--- config.mk ---
export PLATFORM = asap7
export DESIGN_NAME = fetch_queue
export DESIGN_NICKNAME = d
export VERILOG_FILES = /design/src/rtl/fetch_queue.sv
export SDC_FILE = /design/constraint.sdc
export NUM_CORES = 1
export LEC_CHECK = 0
export BUFFER_PORTS_ARGS = -buffer_cell BUFx2_ASAP7_75t_R
export CORE_AREA = 1 1 13.7 26.5
export CORNER = WC
export CTS_BUF_LIST = BUFx8_ASAP7_75t_R BUFx16f_ASAP7_75t_R
export DETAILED_ROUTE_END_ITERATION = 10
export DIE_AREA = 0 0 14.7 27.5
export PLACE_DENSITY = 0.81
export SKIP_LAST_GASP = 1
export SLEW_MARGIN = 20
export SYNTH_ARGS = -nofsm -noshare
export SYNTH_HDL_FRONTEND = slang
export SYNTH_SLANG_ARGS = --single-unit
--- constraint.sdc ---
# times in ps, capacitances in fF
create_clock -name clk -period 850 [get_ports clk]
set_input_delay 85 -clock clk [delete_from_list [all_inputs] [get_ports clk]]
set_output_delay 85 -clock clk [all_outputs]
set_load 0.5 [all_outputs]
--- src/rtl/fetch_queue.sv ---
// -----------------------------------------------------------------------------
// fetch_queue
//   Instruction fetch queue that sits between the ifu and the decode/control
//   stage. It buffers up to DEPTH {instr, pcadd4} pairs, so fetch can keep
//   running while decode is stalled. The oldest entry is always presented to
//   decode. A flush (taken branch, jump or jr redirect) discards every
//   buffered wrong-path instruction.
//
// Parameters
//   DEPTH       number of entries (power of two, >= 2)
//   AW          pointer width, log2(DEPTH)
//
// Ports
//   clk         clock; all state updates on posedge
//   rst         synchronous active-high reset; overrides flush/push/pop
//   flush       empty the queue this cycle; a same-cycle push/pop is dropped
//   in_valid    ifu offers in_instr/in_pcadd4
//   in_instr    fetched instruction word
//   in_pcadd4   PC+4 of the fetched instruction
//   in_ready    queue can accept a push (depends on level only)
//   out_valid   head entry is valid
//   out_instr   head instruction (0, i.e. a nop, when empty)
//   out_pcadd4  head PC+4 (0 when empty)
//   out_pc      head PC = out_pcadd4 - 4 (0 when empty)
//   out_ready   decode consumes the head this cycle
//   level       number of valid entries, 0..DEPTH
// -----------------------------------------------------------------------------
module fetch_queue #(
  parameter int DEPTH = 4,
  parameter int AW    = 2
) (
  input  logic          clk,
  input  logic          rst,
  input  logic          flush,
  input  logic          in_valid,
  input  logic [31:0]   in_instr,
  input  logic [31:0]   in_pcadd4,
  output logic          in_ready,
  output logic          out_valid,
  output logic [31:0]   out_instr,
  output logic [31:0]   out_pcadd4,
  output logic [31:0]   out_pc,
  input  logic          out_ready,
  output logic [AW:0]   level
);

  localparam logic [AW:0]   LVL_FULL = (AW+1)'(DEPTH);
  localparam logic [AW:0]   LVL_ZERO = (AW+1)'(0);
  localparam logic [AW:0]   LVL_ONE  = (AW+1)'(1);
  localparam logic [AW-1:0] PTR_ZERO = AW'(0);
  localparam logic [AW-1:0] PTR_ONE  = AW'(1);

  logic [63:0]   mem_r [DEPTH];
  logic [AW-1:0] wp_r;
  logic [AW-1:0] rp_r;
  logic [AW:0]   level_r;

  logic          push_s;
  logic          pop_s;
  logic [63:0]   head_s;

  // Handshake: in_ready looks only at level so it never depends on out_ready.
  always_comb begin
    in_ready  = (level_r != LVL_FULL);
    out_valid = (level_r != LVL_ZERO);
    push_s    = in_valid & in_ready;
    pop_s     = out_valid & out_ready;
    level     = level_r;
  end

  // Pointer and occupancy state; rst and flush both return to empty.
  always_ff @(posedge clk) begin
    if (rst || flush) begin
      wp_r    <= PTR_ZERO;
      rp_r    <= PTR_ZERO;
      level_r <= LVL_ZERO;
    end else begin
      if (push_s) begin
        wp_r <= wp_r + PTR_ONE;
      end else begin
        wp_r <= wp_r;
      end
      if (pop_s) begin
        rp_r <= rp_r + PTR_ONE;
      end else begin
        rp_r <= rp_r;
      end
      case ({push_s, pop_s})
        2'b10:   level_r <= level_r + LVL_ONE;
        2'b01:   level_r <= level_r - LVL_ONE;
        default: level_r <= level_r;
      endcase
    end
  end

  // Storage write; contents need no reset because level gates the outputs.
  always_ff @(posedge clk) begin
    if (push_s && !rst && !flush) begin
      mem_r[wp_r] <= {in_instr, in_pcadd4};
    end
  end

  // Head presentation; an empty queue reads as all zeros (sll $0,$0,0).
  always_comb begin
    head_s = mem_r[rp_r];
    if (out_valid) begin
      out_instr  = head_s[63:32];
      out_pcadd4 = head_s[31:0];
      out_pc     = head_s[31:0] - 32'd4;
    end else begin
      out_instr  = 32'h0000_0000;
      out_pcadd4 = 32'h0000_0000;
      out_pc     = 32'h0000_0000;
    end
  end

endmodule
==> results of run 1 <==
metrics by stage:
step	utilization [%]	std cells	cell area, um2	setup TNS, ps
finish	64.54	1843	207.0	0
global placement	61.72	1789	197.9	0
CTS	63.89	1827	204.9	-9.328
global route	64.54	1843	207.0	-5.921
detailed placement	61.72	1789	197.9	0
floorplan	-	1526	186.6	0
area by class of cell:
type / instances / area [um2]
Fill cell: 1666 / 113.7
Multi-Input combinational cell: 1009 / 94.80
Sequential cell: 265 / 77.32
Timing Repair Buffer: 219 / 17.90
Inverter: 138 / 6.094
Tap cell: 188 / 5.482
Clock buffer: 17 / 4.870
Clock inverter: 7 / 0.5103
worst max-delay path, stage by stage, from the launching register on:
cell and delay, ps:
DFFHQNx3 138, BUFx10 71, OA211x2 65, OR4x1 75, OR5x1 82, OR5x1 88
OR3x1 52, AND3x1 25, BUFx2 29
flip-flops by register name, summed over array words and instances (netlist names), named ones only:
signal and count:
level 3, mem_r 256, rp_r 2, wp_r 2
layer usage:
layer / vias up / track usage (%) / routed length, um / part of all wire (%)
M7: - / 0 / 0 / 0
M6: 0 / 0 / 0 / 0
M5: 0 / 1.964 / 79 / 2.2
M4: 76 / 3.019 / 437 / 12
M3: 746 / 21.84 / 1751 / 48
M2: 6972 / 24.70 / 1352 / 37
M1: 5253 / - / - / -
worst max path at each step:
stage                  to  slack, ps  cells past startpoint
5_1_grt        out_pc[27]         -4                     10
3_3_place_gp   out_pc[31]         64                      9
3_5_place_dp   out_pc[31]         56                      9
4_1_cts        out_pc[28]         -5                      8
2_1_floorplan  out_pc[31]        208                      8
6_report       out_pc[28]         10                      8
report_power, final:
group | internal (W) | leakage (nW) | switching, W
logic | 0.000113 | 1620 | 0.0000765
clock network | 0.0000970 | 113 | 0.0000961
registers | 0.000367 | 851 | 0.0000366
kinds of logic (layout without fill, tap and decap cells):
family | Yosys count | in the layout
xor+xnor | 17 | 17
flops | 265 | 265
simple gates | 537 | 537
compound gates | 455 | 455
buf+inv | 252 | 381
layout by cell type, fill, tap and decap left out:
master    count
BUFx8         4
BUFx3         4
AOI22x1       1
AO21x1      280
XOR2x2        2
OR5x1         6
OR5x2         2
BUFx6f        6
BUFx24        2
XNOR2x2      14
INVx1       138
AO21x2        3
AOI21x1       4
BUFx5         9
DFFHQNx2      1
INVx2         1
NOR2x1      287
OA211x2     116
DFFHQNx1    263
BUFx2       196
BUFx16f      13
NAND2x1     127
INVx5         1
AND4x1        4
BUFx12f       1
OAI21x1      15
OR2x2        16
DFFHQNx3      1
AND2x2       44
OR4x2         2
INVx6         1
OR4x1        23
BUFx10        1
INVx3         4
OA21x2       36
XNOR2x1       1
OR3x1        17
AND3x1        9
what timing repair did:
action | 4_1_cts | 5_1_grt
pin swaps | 5 | 5
resized for setup | 18 | 10
hold buffers | 0 | 8
endpoints found under the hold margin | 0 | 16
setup buffers | 14 | 7
endpoints found under the setup margin | 21 | 16
==> results.txt, run 1 <==
In this run, synthesis produced a sequential element count of around 270. The path depth of the worst reg2reg path is 7. By instance count, the leading cell after synthesis is NOR2x1. The mean instance size in the synthesized netlist came out at ~0.12 um2. The number of vias per cell is 7.079. The floorplan step set the die width to 14.70 um. The peak fanout along the critical path is 44. When the netlist entered floorplanning its net count stood at 1595.

In this run the vertical extent of the chip is 27.50 um. The worst-case hold slack came out at 3.320 ps. Ranked by total cell area, the synthesized netlist is headed by DFFHQNx1, NOR2x1, AO21x1. The worst setup path is of the reg2out kind. Setup repair after global routing could not meet its margin everywhere.

The number of levels in the clock H-tree is 1. Clock-pin slew was measured on the worst setup and hold paths at 27 ps. The final layout net count came out at 1716. By count the netlist is led by NOR2x1, AO21x1, DFFHQNx1. The floorplan die area came out at just over 400 um2.

The setup slack of the critical path after layout is 10.14 ps. After technology mapping, the gate count stands at 1526. After synthesis, the largest family of logic cells by area is simple AND/OR/NAND/NOR gates. The total area inside the core boundary comes to 320.7 um2.

The ratio of final minimum period to clock period came out at 98.81%. The simple logic cell fraction of the synthesized area is 25.52%. Input and output buffers added on the ports amount to 169. The worst register-to-register path ends at mem_r[3][34].

The clock period minus worst slack is 839.9 ps. For this block, the initial DRC count from the detailed router was slightly above 400. The clock sink total came out at 265. The first global-routing pass estimated 5769 um of wire.

The worst hold path terminates at mem_r[3][46]. The post-placement setup slack is 56.42 ps. The register area share after synthesis came out at 41.41%.

The final antenna-violating net count came out at 0. The synthesized netlist devotes 23.75% of its cell area to compound gates. CTS placed an instance of BUFx8 at the clock tree root. The worst hold path belongs to the class in2reg. Data arrives at the worst endpoint at 755 ps. The number of violations of the max-capacitance limit is 0.

The final wirelength came out at 3621 um. The layout-stage area growth over the synthesis result came out at 10.91%. The fraction of registers with async set or reset after synthesis came out at 0%. The site row count came out at 94. Timing would allow up to 1191 MHz. The final setup skew came out at 11.03 ps. Once the floorplan was initialized, standard cells occupied 58.19% of the core. The fraction of final layout cells with drive strength greater than 1 is 29.00%. The transition time of the tightest slew-check pin is 292.1 ps. Headroom to the max-slew limit came out at 8.715%. The number of max-slew violations in the final report came to 0. The TritonCTS clock tree is done. The final weighted congestion of routability-driven global placement came out at 0.5914. The clock reaches the later pin of the worst-skew pair after approximately 120 ps. Among all flip-flop cells after synthesis, the most frequent one is DFFHQNx1. The total global-route track usage is 10.58%. The worst setup path is launched from a register. The post-synth design cell area came out at 186.6 um2.

The synthesized-area fraction occupied by xor and xnor cells came out at 1.469%. The total power of the final layout is 0.0007894 W. The number of synthesis warnings is 1.

No sink is reached through more buffers than the 3 on the longest clock path. The reg2reg setup slack came out at roughly 250 ps. The half-perimeter wire length of the detailed placement result came out at roughly 2400 um. The CTS buffer count is 14. The worst endpoint required time came out at about 770 ps.

The total power per unit cell area is 3814 nW/um2. The worst setup path is captured at an output pin. The number of global-route vias before repair came out at 12160. The wire length per cell after detailed routing came out at roughly 2.0 um. The detailed router placed 13050 vias in this run. The worst hold path begins at in_instr[14]. The total iterations of the first detailed-routing run is 4. The DRC violation count after routing came out at 0. The number of cells on the worst hold path is 2.

170 I/O pins were placed. Summed over all cells, the static leakage comes to 2579 nW. The number of endpoints with negative hold slack in the final report is 0. The startpoint identified for the worst register-to-register timing path is level[0]. The maximum number of pins on one net before global-route repair is ~110. The run finished with clean final reports. The largest area contributor in the synthesized netlist is DFFHQNx1.

The final count of negative-setup-slack endpoints came out at 0. The synthesized netlist devotes 0% of its cell area to adder and majority cells. The worst-case IR drop observed on VDD is 1540 uV.

The proportion of netlist area held by the largest area contributor is 41.41%. The global-route congestion overflow total is 0. The count of unique library cells instantiated by Yosys came out at 24. The antenna diode instance count came out at 0.
Note: power is estimated with default switching activity, not from simulation.
==> run 2: changes to the inputs <==
--- a/config.mk
+++ b/config.mk
@@ -6,12 +6,12 @@
 export NUM_CORES = 1
 export LEC_CHECK = 0
 export BUFFER_PORTS_ARGS = -buffer_cell BUFx2_ASAP7_75t_R
-export CORE_AREA = 1 1 13.7 26.5
+export CORE_AREA = 1 1 18.9 19.1
 export CORNER = WC
 export CTS_BUF_LIST = BUFx8_ASAP7_75t_R BUFx16f_ASAP7_75t_R
 export DETAILED_ROUTE_END_ITERATION = 10
-export DIE_AREA = 0 0 14.7 27.5
-export PLACE_DENSITY = 0.81
+export DIE_AREA = 0 0 19.9 20.1
+export PLACE_DENSITY = 0.82
 export SKIP_LAST_GASP = 1
 export SLEW_MARGIN = 20
 export SYNTH_ARGS = -nofsm -noshare
==> run 2 against run 1 <==
Core utilization up 0.41 points; setup slack improved by 4.8 ps; sequential cell count unchanged; register-to-register slack better by 9.5 ps.
==> results.txt, run 2 (synthesis gave the netlist of run 1 again) <==
The timing-limited maximum frequency is 1197 MHz (was 1191 MHz). The arrival time reported for the critical path endpoint came to 750 ps (was 755 ps). The final count of negative-setup-slack endpoints came out at 0 (unchanged). The worst min-delay path endpoint was mem_r[2][10] (was mem_r[3][46]). The boundary pin count came to 170 (unchanged).

The final core area utilization came out at 64.95% (was 64.54%). The family of cells with the greatest summed delay on the critical path is simple AND/OR/NAND/NOR gates (unchanged). The clock transition at the register clock pins on the worst setup and hold paths after CTS came out at 23 ps (was 27 ps). The transition time of the tightest slew-check pin came out at 223.7 ps (was 292.1 ps).

The number of vias per cell came out at 7.049 (was 7.079). The non-filler instance count after layout is 1808 (was 1843). The ratio of final minimum period to clock period is 98.25% (was 98.81%). The library cell used as clock root buffer is BUFx8 (unchanged). The number of input and output port buffers inserted came to 169 (unchanged). The half-perimeter wire length of the detailed placement result is 2306 um (was 2407 um).

The register bank with the most flops is mem_r (unchanged). The number of flip-flops in the largest register was 256 (unchanged). The kind of capture point of the worst setup path is an output pin (unchanged). The reg2reg setup slack came out at 257 ps (was 248 ps). Setup repair after global routing missed its margin: yes (unchanged).

The count of hold buffers inserted by post-cts repair was 0 (unchanged). The clock sink total is 265 (unchanged). The startpoint of the most critical hold path is in_pcadd4[10] (was in_instr[14]).

The wire length per cell after detailed routing was 1.899 um (was 1.965 um). The final wirelength is 3433 um (was 3621 um). The global-route congestion overflow total came to 0 (unchanged). The area of the core is 318.5 um2 (was 320.7 um2). The starting DRC count in detailed routing was 268 (was 403). The launching point of the worst reg2reg path is level[0] (unchanged). The final layout net count was 1723 (was 1716). The number of fillers in the final layout came out at 1720 (was 1666). The slowest library cell on the worst path is DFFHQNx3 (unchanged). The leakage power figure is 2598 nW (was 2579 nW). The total iterations of the first detailed-routing run came out at 4 (unchanged). The fraction of final layout cells with drive strength greater than 1 came out at 29.06% (was 29.00%). The layout-stage area growth over the synthesis result was 10.85% (was 10.91%). Series of cell instances along the critical path: BUFx16f, OA211x2, AO21x1, OR5x2, BUFx3, OR5x1, OR4x1, NAND2x1, BUFx2 (was BUFx10, OA211x2, OR4x1, OR5x1, OR5x1, OR3x1, AND3x1, BUFx2).

Status: complete, no violations (unchanged). The number of violations of the max-capacitance limit came out at 0 (unchanged). The worst endpoint required time came to 765 ps (about the same). The first-pass GRT wire length is 5566 um (was 5769 um). The leading cell type in the layout, fill and taps excluded is NOR2x1 (unchanged). The nature of the critical path startpoint is a register (unchanged). The site row count is 66 (was 94). The TritonCTS clock tree is done (unchanged).

The total power per unit cell area came to 3984 nW/um2 (was 3814 nW/um2). The maximum ir drop on the vdd rail is 1187 uV (was 1540 uV). The antenna diode instance count came out at 0 (unchanged). The peak fanout along the critical path is 76 (was 44). The final setup skew came out at 5.930 ps (was 11.03 ps). Highest-count cells in the layout ignoring fill and taps: NOR2x1, AO21x1, DFFHQNx1 (unchanged). The vias after detailed routing is 12740 (was 13050). The path depth of the worst reg2reg path came out at 7 (unchanged).

The relative max-transition margin came to 30.10% (was 8.715%). The largest stage delay on the critical path came to 117 ps (was 138 ps). The number of endpoints with negative hold slack in the final report is 0 (unchanged). The die width came to 19.90 um (was 14.70 um). The worst-skew pair later-pin latency came to 111 ps (was 118 ps).

The number of buffers on the longest clock path is 3 (unchanged). The critical path start-end classification is reg2out (unchanged). The final weighted congestion of routability-driven global placement came to 0.5465 (was 0.5914).

The number of cells on the worst hold path is 2 (unchanged). The final antenna-violating net count came to 0 (unchanged). The placed cell count is 1738 (was 1789). The initial core utilization was 58.59% (was 58.19%).

The maximum number of pins on one net before global-route repair came out at 91 (was 105). The endpoint of the most critical register-to-register path is mem_r[3][28] (was mem_r[3][34]). The clock period minus worst slack came out at 835.1 ps (was 839.9 ps). The total power of the final layout came to 0.0008241 W (was 0.0007894 W). The final-layout setup total negative slack came to 0 ps (unchanged). The buffering stage count on the worst path with inverters included came out at 3 (was 2). The floorplan die area is 400.0 um2 (was 404.3 um2). The DRC violation count after routing is 0 (unchanged). The CTS buffer count is 34 (was 14). The total global-route track usage is 10.31% (was 10.58%).

The number of max-slew violations in the final report is 0 (unchanged). The height of the die is 20.10 um (was 27.50 um). The number of levels in the clock H-tree came out at 2 (was 1). The type of the tightest min-delay check is in2reg (unchanged). The number of global-route vias before repair came to 11860 (was 12160).
[run 2: cell types whose count changed in the layout (fill, tap and decap cells not counted), sizes merged]
cell and delta:
INV +9, BUF +12
[run 2: worst reg2reg max path, delay by kind of cell, from the launching register on]
family          cells  stage delay (ps)
simple gates        5              316
buf+inv             1              123
flops               1              108
compound gates      1               38
[run 2: final cells by class]
class	count	area (um2)	share of cell area, %
clock buffers	42	7.348	3.552
clock inverters	16	0.7436	0.3594
inverters	138	6.080	2.939
multi-input cells	1009	94.76	45.80
flip-flops and latches	265	77.32	37.37
well taps	132	3.849	1.861
repair buffers	206	16.78	8.112
[run 2: worst max-delay path by stage]
stage	endpoint	cells after the start	start
after floorplan	out_pc[31]	8	register
after global placement	out_pcadd4[1]	8	register
after detailed placement	out_pc[1]	8	register
after CTS	out_pc[13]	9	register
after global routing	out_pc[26]	9	register
final	out_pc[26]	9	register
[run 2: what timing repair did]
action                                  in CTS  in global routing
gates cloned                                 0                  1
endpoints found under the setup margin      38                 13
pin swaps                                    4                  3
setup buffers                                8                  2
gates resized for setup                     14                  7
[run 2: metrics by stage]
| stage | hold slack, ps | area [um2] | worst slack, ps |
|---|---|---|---|
| 6_report | 11.57 | 206.9 | 14.89 |
| 2_1_floorplan | 97.62 | 186.6 | 207.9 |
| 3_3_place_gp | 105.3 | 196.7 | 68.66 |
| 4_1_cts | 7.914 | 205.7 | 1.148 |
| 5_1_grt | 5.157 | 206.9 | -8.422 |
| 3_5_place_dp | 106.2 | 196.7 | 61.09 |
[run 2: routing by layer]
| layer | share of wire, % | routed length, um | track usage (%) |
|---|---|---|---|
| M4 | 12 | 408 | 3.203 |
| M3 | 46 | 1584 | 19.90 |
| M7 | 0 | 0 | 0 |
| M6 | 0 | 0 | 0 |
| M2 | 38 | 1295 | 24.35 |
| M5 | 4.2 | 144 | 3.071 |
[run 2: report_power, final]
group | leakage (nW) | internal, W | switching (W)
sequential | 851 | 0.000368 | 0.0000363
combinational | 1600 | 0.000112 | 0.0000741
clock | 145 | 0.000133 | 0.0000980
total | 2600 | 0.000613 | 0.000208
